`config.mk`:
```
export PLATFORM = ihp-sg13g2
export DESIGN_NAME = alu_arbiter
export DESIGN_NICKNAME = d
export VERILOG_FILES = /design/src/rtl/alu_arbiter.sv
export SDC_FILE = /design/constraint.sdc
export NUM_CORES = 1
export LEC_CHECK = 0
export BUFFER_PORTS_ARGS = -buffer_cell sg13g2_buf_2
export CAP_MARGIN = 20
export CORE_MARGIN = 20
export CORE_UTILIZATION = 49
export CTS_CLUSTER_SIZE = 7
export DETAILED_ROUTE_END_ITERATION = 12
export PLACE_DENSITY = 0.85
export SKIP_CTS_REPAIR_TIMING = 1
export SYNTH_ARGS = -nofsm -noshare
export SYNTH_HDL_FRONTEND = slang
export SYNTH_SLANG_ARGS = --single-unit
```
`constraint.sdc`:
```
create_clock -name clk -period 1.6 [get_ports clk]
set_input_delay 0.32 -clock clk [delete_from_list [all_inputs] [get_ports clk]]
set_output_delay 0.32 -clock clk [all_outputs]
set_load 0.02 [all_outputs]
```
`src/rtl/alu_arbiter.sv`:
```
// Round-robin arbiter that shares one ALU between two requesters and holds one operation in flight.
// Responses are registered: a legal op answers two cycles after its grant, an illegal one after one; rsp_ready=0 holds the response and blocks new grants.
module alu_arbiter #(
  parameter int NUM_OPS = 12
) (
  input  logic        clk,
  input  logic        rst_n,
  input  logic        req0_valid,
  output logic        req0_ready,
  input  logic [31:0] req0_a,
  input  logic [31:0] req0_b,
  input  logic [3:0]  req0_op,
  input  logic        req1_valid,
  output logic        req1_ready,
  input  logic [31:0] req1_a,
  input  logic [31:0] req1_b,
  input  logic [3:0]  req1_op,
  output logic [31:0] alu_a,
  output logic [31:0] alu_b,
  output logic [3:0]  alu_op,
  input  logic [31:0] alu_out,
  input  logic        alu_cf,
  input  logic        alu_of,
  input  logic        alu_zf,
  input  logic        alu_sf,
  output logic        rsp_valid,
  input  logic        rsp_ready,
  output logic        rsp_id,
  output logic [31:0] rsp_out,
  output logic [3:0]  rsp_flags,
  output logic        rsp_err,
  output logic        busy
);

  localparam logic [1:0] ST_IDLE = 2'd0;
  localparam logic [1:0] ST_EXEC = 2'd1;
  localparam logic [1:0] ST_RESP = 2'd2;
  localparam logic [4:0] NUM_OPS_W = 5'(NUM_OPS);

  logic [1:0]  state_q;
  logic        last_grant_q;
  logic        grant_vld;
  logic        grant_id;
  logic [31:0] gnt_a;
  logic [31:0] gnt_b;
  logic [3:0]  gnt_op;
  logic        gnt_legal;
  logic [3:0]  flag_en;

  // Grants only exist in IDLE out of reset; a tie goes to whoever was not granted last.
  always_comb begin
    grant_vld = 1'b0;
    grant_id  = 1'b0;
    if (rst_n && state_q == ST_IDLE) begin
      if (req0_valid && req1_valid) begin
        grant_vld = 1'b1;
        grant_id  = ~last_grant_q;
      end else if (req0_valid) begin
        grant_vld = 1'b1;
        grant_id  = 1'b0;
      end else if (req1_valid) begin
        grant_vld = 1'b1;
        grant_id  = 1'b1;
      end
    end
  end

  assign req0_ready = grant_vld & ~grant_id;
  assign req1_ready = grant_vld &  grant_id;

  assign gnt_a     = grant_id ? req1_a  : req0_a;
  assign gnt_b     = grant_id ? req1_b  : req0_b;
  assign gnt_op    = grant_id ? req1_op : req0_op;
  assign gnt_legal = {1'b0, gnt_op} < NUM_OPS_W;

  // Per-opcode flag enables {Cf,Of,Zf,Sf}; AND-masking forces disabled bits to 0 even for X inputs.
  always_comb begin
    flag_en = 4'b0010;
    case (alu_op)
      4'd0:    flag_en = 4'b1111;
      4'd1:    flag_en = 4'b0111;
      4'd2:    flag_en = 4'b1010;
      4'd6:    flag_en = 4'b1010;
      4'd11:   flag_en = 4'b1010;
      default: flag_en = 4'b0010;
    endcase
  end

  always_ff @(posedge clk) begin
    if (!rst_n) begin
      state_q      <= ST_IDLE;
      last_grant_q <= 1'b1;
      alu_a        <= '0;
      alu_b        <= '0;
      alu_op       <= '0;
      rsp_id       <= 1'b0;
      rsp_out      <= '0;
      rsp_flags    <= '0;
      rsp_err      <= 1'b0;
    end else begin
      case (state_q)
        ST_IDLE: begin
          if (grant_vld) begin
            last_grant_q <= grant_id;
            rsp_id       <= grant_id;
            if (gnt_legal) begin
              alu_a   <= gnt_a;
              alu_b   <= gnt_b;
              alu_op  <= gnt_op;
              state_q <= ST_EXEC;
            end else begin
              // Illegal ops bypass the ALU entirely and leave its operands untouched.
              rsp_err   <= 1'b1;
              rsp_out   <= '0;
              rsp_flags <= '0;
              state_q   <= ST_RESP;
            end
          end
        end
        ST_EXEC: begin
          rsp_out   <= alu_out;
          rsp_flags <= {alu_cf, alu_of, alu_zf, alu_sf} & flag_en;
          rsp_err   <= 1'b0;
          state_q   <= ST_RESP;
        end
        ST_RESP: begin
          if (rsp_ready) state_q <= ST_IDLE;
        end
        default: state_q <= ST_IDLE;
      endcase
    end
  end

  assign rsp_valid = (state_q == ST_RESP);
  assign busy      = (state_q != ST_IDLE);

endmodule
```
; Word-level counts from Yosys, hierarchy flattened
; Index checks and enable logic that the tools add are counted.
[op_classes]
addsub = 0
n_mul = 0
n_div = 0
magnitude_cmp = 1
n_eq_ne = 9
n_shift = 0
n_mux = 24
bitwise = 5
reduce_logical = 11
[op_table]
columns = cell, n
row1 = 32-bit two-way mux, 4
row2 = 32-bit one-hot mux with 2 select lines, 1
row3 = 4-bit two-way mux, 3
row4 = 4-bit one-hot mux with 3 select lines, 1
row5 = 1-bit two-way mux, 9
row6 = 4-bit one-hot mux with 2 select lines, 1
row7 = 2-bit two-way mux, 3
row8 = 2-bit one-hot mux with 3 select lines, 1
row9 = 3-bit AND reduction, 2
row10 = 4-bit AND, 1
row11 = 4-bit by 1-bit equality test with 1-bit output (second input constant), 1
row12 = 4-bit by 2-bit equality test with 1-bit output (second input constant), 1
row13 = 4-bit by 3-bit equality test with 1-bit output (second input constant), 1
row14 = 4-bit equality test (second input constant), 1
row15 = 4-bit logical NOT, 1
row16 = 4-bit less-than comparator (second input constant), 1
row17 = 2-bit != test (second input constant), 2
row18 = 2-bit AND reduction, 2
row19 = 2-bit nonzero test, 2
row20 = 3-bit OR reduction, 1
row21 = 1-bit AND, 2
row22 = 2-bit by 1-bit equality test with 1-bit output (second input constant), 1
row23 = 2-bit equality test (second input constant), 1
row24 = 1-bit logical AND, 2
row25 = 4 further kinds, 5
[totals]
reg_bits = 109
latchBits = 0
ramBits = 0
mem_bits_ro = 0
inputBits = 177
out_inout_bits = 110
elab_cells = 59
mem_count = 0

; Logic depth before layout (Yosys ltp)
; Gate-level depths: netlist of the first run.
[logic_depth]
ltp_word = 9
ltp_mapped = 10
depth_no_buf = 5

; Least setup slack after synthesis of the first run
; No wires, ideal clock.
[synth_path]
kind = input port to flip-flop
from = input rst_n
to = register alu_op[1]
setup_ns = 0.126
t_arrival_ns = 1.171
t_required_ns = 1.474
slack_ns = 0.303
path_stages = 9
n_path_buf = 5
cell_sequence = buf_1 -> nand4_1 -> buf_4 -> a221oi_1 -> buf_2 -> buf_8 -> buf_8 -> nand2b_1 -> a21oi_1
[synth_between]
elab_chain_len = 5
elab_cells_between_ends = 6
cone_classes = order compare (1) / mux (3) / reduce/logical (2)
[synth_rtl]
columns = item, line
row1 = "start, declared", 7  ; input logic rst_n,
row2 = 1-bit logical AND, 54  ; if (rst_n && state_q == ST_IDLE) begin
row3 = 1-bit two-way mux, 54
row4 = 4-bit two-way mux, 73  ; assign gnt_op = grant_id ? req1_op : req0_op;
row5 = 4-bit less-than comparator, 74  ; assign gnt_legal = {1'b0, gnt_op} < NUM_OPS_W;
row6 = 3-bit AND reduction (no line), --
row7 = "end signal, assigned", 109  ; alu_op <= gnt_op;
row8 = "end, declared", 20  ; output logic [3:0] alu_op,
; Parallel ways exist; a longest one is shown, timed or not.
; A chain may end at the register's enable or synchronous reset.

; Final worst setup path of the first run
[layout_path]
from = register state_q[1]
to = output req1_ready
[layout_between]
elab_chain_len = 4
elab_cells_between_ends = 5
cone_classes = mux (2) / bitwise (1) / reduce/logical (2)
[layout_rtl]
columns = item, line
row1 = "start, declared", 40  ; logic [1:0] state_q;
row2 = "start signal, assigned", 91  ; state_q <= ST_IDLE;
row3 = "start signal, assigned", 110  ; state_q <= ST_EXEC;
row4 = "start signal, assigned", 116  ; state_q <= ST_RESP;
row5 = 2-bit logical NOT (*), 54
row6 = 1-bit logical AND (*), 54
row7 = 1-bit two-way mux, 54
row8 = 1-bit AND (*), 69  ; assign req1_ready = grant_vld & grant_id;
row9 = "end, declared", 14  ; output logic req1_ready,
; Mark *: on every way between the ends. The rest lies on a longest branch, timed or not.

==> results of run 1 <==
kinds of logic (layout without fill, tap and decap cells):
logic type             count (synthesis)  after routing  share of synthesized area
and+or+nand+nor                      231            231                      0.185
buffers and inverters                 64            407                     0.0582
AOI/OAI and AO/OA                    147            147                      0.133
muxes                                 69             69                      0.118
other                                  1            109                   0.000685
DFF                                  109            109                      0.504
worst register-to-register path, stage by stage, from the launching register on:
cell,delay [ps]
dfrbpq_2,200
nor2_2,90
nand4_1,160
buf_4,140
buf_1,90
buf_1,170
buf_2,190
mux2_1,160
nand2_1,50
a21oi_1,80
how the worst max path moves through the flow:
stage	endpoint	startpoint	cells after the start
final	req1_ready	state_q[1]$_SDFFE_PN0P_	7
after global routing	req1_ready	state_q[0]$_SDFFE_PN0P_	7
after CTS	req1_ready	state_q[1]$_SDFFE_PN0P_	7
after detailed placement	alu_a[1]$_SDFFE_PN0P_	req0_valid	10
after global placement	alu_a[3]$_SDFFE_PN0P_	req0_valid	10
after floorplan	alu_op[1]$_SDFFE_PN0P_	rst_n	9
synth_stat cells (3+ instances only):
| cell type | number |
|---|---|
| or2_1 | 4 |
| nand2_1 | 71 |
| buf_2 | 12 |
| inv_1 | 8 |
| nand2b_1 | 66 |
| nand3_1 | 38 |
| nor2_1 | 4 |
| a22oi_1 | 36 |
| dfrbpq_1 | 109 |
| buf_8 | 8 |
| a21oi_1 | 67 |
| o21ai_1 | 41 |
| a221oi_1 | 3 |
| mux2_1 | 69 |
| and2_1 | 41 |
| buf_1 | 34 |
sequential cells by signal (all words and copies together) (netlist names):
name	count
alu_a	32
rsp_out	32
alu_op	4
state_q	2
rsp_id	1
alu_b	32
rsp_err	1
rsp_flags	4
last_grant_q	1
final cells by class:
| type | instances | area [µm²] |
|---|---|---|
| Clock buffer | 17 | 749 |
| Clock inverter | 3 | 16.3 |
| Fill cell | 1010 | 6150 |
| Inverter | 8 | 43.5 |
| Multi-Input combinational cell | 447 | 4630 |
| Sequential cell | 109 | 5340 |
| Tie cell | 109 | 791 |
| Timing Repair Buffer | 379 | 3370 |
stage by stage:
| step | power [µW] | std cells |
|---|---|---|
| finish | 7380 | 1072 |
| global route | 7620 | 1072 |
| CTS | 7400 | 1065 |
| detailed placement | 5110 | 1045 |
| global placement | 5090 | 1045 |
| floorplan | 4680 | 729 |
layer usage:
metal	vias to the layer above	GRT usage
Metal1	3018	-
Metal3	149	0.164
Metal2	2513	0.272
Metal4	0	0.00104
Metal5	-	0
power by group:
group	total, µW	internal, µW	switching (µW)
Clock	2280	1500	779
Combinational	1070	513	557
Sequential	4030	3950	81.9
Total	7380	5960	1420
==> results.md, run 1 <==
* Status: complete, but fails checks
* Failing checks: fanout limit
* Clk Latency, worst-skew pair at 290 ps
* Hold Path Class: in -> reg
* Initial Util at 0.502
* Largest net degree at the start of global routing at 17
* Seq/Total Area, Yosys at 0.504
* Final Max Tran Viols at 0
* Crit path buf inv count at 5
* Final Core Density at 0.708
* Antenna diodes at 0
* Post-route minimum period at 1510 ps
* DRT Pass-1 Iters at 4
* Worst slew margin at 0.918
* First-pass GRT wire length at 41300 µm
* Tap cell count at 0
* R2R cell count at 9
* Final hold violations at 0
* Via count at 5680
* Setup slack at placement at 21.0 ps
* Most frequent cells in the layout: buf_2 (290), tiehi (109), dfrbpq_1 (107), buf_1 (80), nand2_1 (71)
* CP required at 1280 ps
* Remaining antenna violation count at 0
* R2R Setup Slk at 140 ps
* Setup CP Type: reg -> out
* Total gr overflow at 0
* Period utilization at 0.944
* P&R area growth vs syn at 41.0%
* Number of remaining DRC errors at 0
* Die Span X at 187 µm
* Final setup vio count at 0
* Syn avg cell area at 17.1 µm²
* Worst hold start: alu_out[28]
* Initial DRC count at 351
* Vias in the first global route at 5815
* Site Rows at 38
* Count of buffers from port buffering at 286
* Die footprint at 35000 µm²
* RR Endpoint: alu_a[13]$_SDFFE_PN0P_
* VDD IR max at 11.5 mV
* Critical Path Sink Type: output pin
* Placer Congestion at 0.627
* Core Area at 21100 µm²
* Post-synthesis register bit count at 109
* CP most frequent cell: buf_4
* Pwr Density at 494 nW/µm²
* Post-Synthesis Cells at 621
* CP startpoint kind: flip-flop
* TritonCTS Sinks at 109
* CTS tree: done
* Main synth FF type: dfrbpq_1
* Post-synth top area share at 0.504
* H-tree Lvls at 4
* CP Max Fanout at 8
* TritonCTS Buffers at 17
* Clock skew at 5.89 ps
* Layout Nets at 1248
* Share of layout cells above drive strength 1 at 0.298
* Fin area at 14900 µm²
* Post-Route WL at 28400 µm
* Commonest non-fill, non-tap cell in the layout: buf_2
* Max-fanout violation count at 1
* DR WL Metal4 at 930 µm
* Initial antenna violation count at 0
* Sum Neg Setup Slack at 0 ps
* Yosys Warn Count at 1
* Metal3 WL at 12500 µm
* Max Freq at 0.662 GHz
* Max-cap violations at 0
* Via-to-Cell Ratio at 5.30
* Slowest CP cell: dfrbpq_2
* CTS clk-pin slew, worst paths at 30 ps
* Clk buf depth at 2
* Hold Path Stages at 3
* Worst flop-to-flop path startpoint: state_q[1]$_SDFFE_PN0P_
* Hpwl dp at 23700 µm
* Synth unique cells at 22
* Top Layer Used: Metal4
* Post-DR wirelength/cell at 26.5 µm
* GRT Util Overall at 0.106
* Critical path cell sequence: nor2_2 > nand4_1 > buf_4 > buf_4 > buf_8 > inv_1 > buf_2
* Cell area after placement at 14100 µm²
* Crit path largest cell delay at 200 ps
* WHS at 230 ps
* IO Pins at 287
* Area contributors post-synth: dfrbpq_1 (50%), mux2_1 (12%), a21oi_1 (5.7%)
* Crit path arrival time at 1190 ps
* WL Metal2 at 15000 µm
* Largest delay contributor family on the critical path: buffers and inverters
* Post-Syn Area at 10600 µm²
* Leakage dissipation at 0.484 µW
* Worst Hold Path EP: rsp_out[28]$_SDFFE_PN0P_
* Root Buffer: buf_8
* Worst Tran Pin Value at 205 ps
* Die H at 187 µm
* Final setup margin at 88.9 ps
* Cell taking the most area after synthesis: dfrbpq_1
Power figures use the tool's default switching activity.
==> inputs of run 2 (changes only) <==
--- a/config.mk
+++ b/config.mk
@@ -5,6 +5,7 @@
 export SDC_FILE = /design/constraint.sdc
 export NUM_CORES = 1
 export LEC_CHECK = 0
+export ABC_AREA = 1
 export BUFFER_PORTS_ARGS = -buffer_cell sg13g2_buf_2
 export CAP_MARGIN = 20
 export CORE_MARGIN = 20
==> run 2 against run 1 <==
The run still ends with fanout limit unresolved. Wire length down 1.1%. Synthesized area up 0.19%. First-iteration DRC count down 6.6%. Cell area up 0.87%. Critical path depth down 1. Global-route usage up 0.088 points. Sequential cell count unchanged. Register-to-register slack about the same. Largest power group unchanged. Highest routed layer unchanged.
==> results.md, run 2 <==
* Xor and xnor area share after synthesis at 0 (unchanged)
* FILL cells at 1022 (+1.2%)
* H-tree Lvls at 4 (unchanged)
* Worst Tran Pin Value at 370 ps (+164 ps)
* Most frequent cells in the layout: buf_2 (300), nand2_1 (194), dfrbpq_1 (109), tiehi (109), nand3_1 (98)
* Worst Hold Path EP: state_q[1]$_SDFFE_PN0P_
* Clk Latency, worst-skew pair at 290 ps (about the same)
* Max-cap violations at 0 (unchanged)
* Via count at 5935 (+4.5%)
* Worst hold start: rsp_ready
* Initial antenna violation count at 0 (unchanged)
* Hold Path Class: in -> reg
* Post-DR wirelength/cell at 23.6 µm (-11%)
* CP required at 1280 ps (about the same)
* Placer Congestion at 0.630 (+0.40%)
* Post-Synthesis Cells at 731 (+18%)
* CTS clk-pin slew, worst paths at 30 ps (about the same)
* P&R area growth vs syn at 42.0%
* Clk buf depth at 2 (unchanged)
* Post-Route WL at 28100 µm (-1.1%)
* Largest net degree at the start of global routing at 17 (unchanged)
* First-pass GRT wire length at 41700 µm (+0.75%)
* Die footprint at 35000 µm² (+0.14%)
* RR Endpoint: alu_a[12]$_SDFFE_PN0P_
* Biggest regs: alu_a: 32 flops, alu_b: 32 flops, rsp_out: 32 flops
* CP Max Fanout at 5 (-3)
* Crit path arrival time at 1180 ps (about the same)
* Number of remaining DRC errors at 0 (unchanged)
* Final Core Density at 0.715 (+0.00619)
* R2R cell count at 12 (+3)
* Leakage dissipation at 0.477 µW (-1.4%)
* Hpwl dp at 23600 µm (-0.17%)
* Worst flop-to-flop path startpoint: state_q[0]$_SDFFE_PN0P_
* Period utilization at 0.939 (-0.00524)
* Initial Util at 0.503 (+0.000946)
* Reg power frac at 0.524 (-0.022)
* Final Max Tran Viols at 0 (unchanged)
* TritonCTS Sinks at 109 (unchanged)
* VDD IR max at 9.40 mV (-18%)
* Clock power share at 0.281 (-0.028)
* Vias in the first global route at 6094 (+4.8%)
* Finished Layout Cells at 1189 (+11%)
* Final hold violations at 0 (unchanged)
* Post-synthesis register bit count at 109 (unchanged)
* Die H at 187 µm (about the same)
* Via-to-Cell Ratio at 4.99 (-5.8%)
* CP startpoint kind: flip-flop
* Area contributors post-synth: dfrbpq_1 (50%), nand2_1 (13%), nand3_1 (8.4%)
* IO Pins at 287 (unchanged)
* Mux cell area share after synthesis at 0 (-0.118)
* Commonest non-fill, non-tap cell in the layout: buf_2
* Main synth FF type: dfrbpq_1
* WHS at 229 ps (-1.14 ps)
* Simple-gate share of the synthesized area at 0.346 (+0.160)
* Tap cell count at 0 (unchanged)
* Remaining antenna violation count at 0 (unchanged)
* Synth unique cells at 18 (-18%)
* Root Buffer: buf_8
* Post-synth top area share at 0.503 (-0.00101)
* Placed insts at 1168 (+12%)
* GRT Util Overall at 0.107 (+0.000883)
* Compound-Gate Fraction of Synth Area at 0.0761 (-0.0574)
* Antenna diodes at 0 (unchanged)
* Site Rows at 38 (unchanged)
* Main combinational cell family by area after synthesis: simple AND/OR/NAND/NOR gates
* Count of buffers from port buffering at 286 (unchanged)
* Layout Nets at 1365 (+9.4%)
* Cell taking the most area after synthesis: dfrbpq_1
* Unrepaired setup endpoints after global routing: no
* Hold Path Stages at 3 (unchanged)
* Final setup vio count at 0 (unchanged)
* Die Span X at 187 µm (about the same)
* Combinational power share at 0.195 (+0.050)
* Setup CP Type: reg -> out
* Worst slew margin at 0.853 (-0.0655)
* Post-route minimum period at 1500 ps (-8.39 ps)
* Most common cell in the netlist: nand2_1
* Seq/Total Area, Yosys at 0.503 (-0.00101)
* DRT Pass-1 Iters at 4 (unchanged)
* Core Area at 21100 µm² (unchanged)
* Sw frac at 0.219 (+0.0267)
* Power Internal at 6300 µW (+5.7%)
* Sw Pwr at 1760 µW (+24%)
* CTS tree: done
* Failing checks: fanout limit
* Total gr overflow at 0 (unchanged)
* Initial DRC count at 328 (-6.6%)
* Clock skew at 2.46 ps (-3.43 ps)
* Share of layout cells above drive strength 1 at 0.290 (-0.00741)
* Syn avg cell area at 14.5 µm² (-15%)
* R2R Setup Slk at 140 ps (about the same)
* Start point of the critical path: state_q[0]$_SDFFE_PN0P_
* TritonCTS Buffers at 17 (unchanged)
* Critical Path Sink Type: output pin
* Max Freq at 0.665 GHz (+0.56%)
* Post-Syn Area at 10600 µm² (+0.19%)
* Max-fanout violation count at 1 (unchanged)
* Yosys Warn Count at 1 (unchanged)
* Status: complete, but fails checks
* Top cells by count, synth: nand2_1 (194), dfrbpq_1 (109), nand3_1 (98)
* Pwr Density at 535 nW/µm² (+8.3%)
-- run 2: stage by stage --
step	total power [µW]	setup WS (ps)	instance area (µm²)	TNS, ps
after floorplan	5170	246	11400	0
after global placement	5790	65.1	14300	0
after detailed placement	5830	-187	14300	-3960
after CTS	8120	-2.68	15100	-2.68
after global routing	8390	8.30	15100	0
final	8070	97.3	15100	0
-- run 2: logic make-up after synthesis --
kind of cell / Yosys count
buf+inv: 73
flops: 109
compound gates: 89
simple gates: 459
other cells: 1
-- run 2: per-layer routing --
metal   track usage  routed length, µm  vias to the layer above
Metal1            -                  -                     3230
Metal2        0.264              14700                     2574
Metal3        0.174              12600                      131
Metal4     0.000389                808                        0
Metal5            0                  0                        -
-- run 2: final cells by class --
cell class | count | area, µm² | area share
Inverter | 18 | 116 | 0.00770
Tie cell | 109 | 791 | 0.0525
Timing Repair Buffer | 385 | 3590 | 0.238
Sequential cell | 109 | 5340 | 0.354
Clock inverter | 3 | 16.3 | 0.00108
Clock buffer | 17 | 749 | 0.0497
Multi-Input combinational cell | 548 | 4480 | 0.297
-- run 2: power by group through the flow --
stage	clock network (µW)	registers, µW	logic (µW)
6_report	2270	4230	1570
5_1_grt	2410	4250	1730
4_1_cts	2310	4230	1570
3_5_place_dp	0	4260	1560
3_3_place_gp	0	4250	1540
2_1_floorplan	0	4420	753
-- run 2: worst max-delay path by stage --
| stage | end | cells after the start |
|---|---|---|
| after CTS | alu_a[12]$_SDFFE_PN0P_ | 12 |
| after global placement | alu_b[29]$_SDFFE_PN0P_ | 10 |
| final | req1_ready | 6 |
| after floorplan | alu_b[4]$_SDFFE_PN0P_ | 14 |
| after detailed placement | alu_a[31]$_SDFFE_PN0P_ | 14 |
| after global routing | req1_ready | 6 |
-- run 2: worst max-delay path, stage by stage, from the launching register on --
cell,delay (ps)
dfrbpq_1,200
nor3_2,170
nand2_2,100
buf_1,150
inv_2,80
buf_8,90
buf_2,90
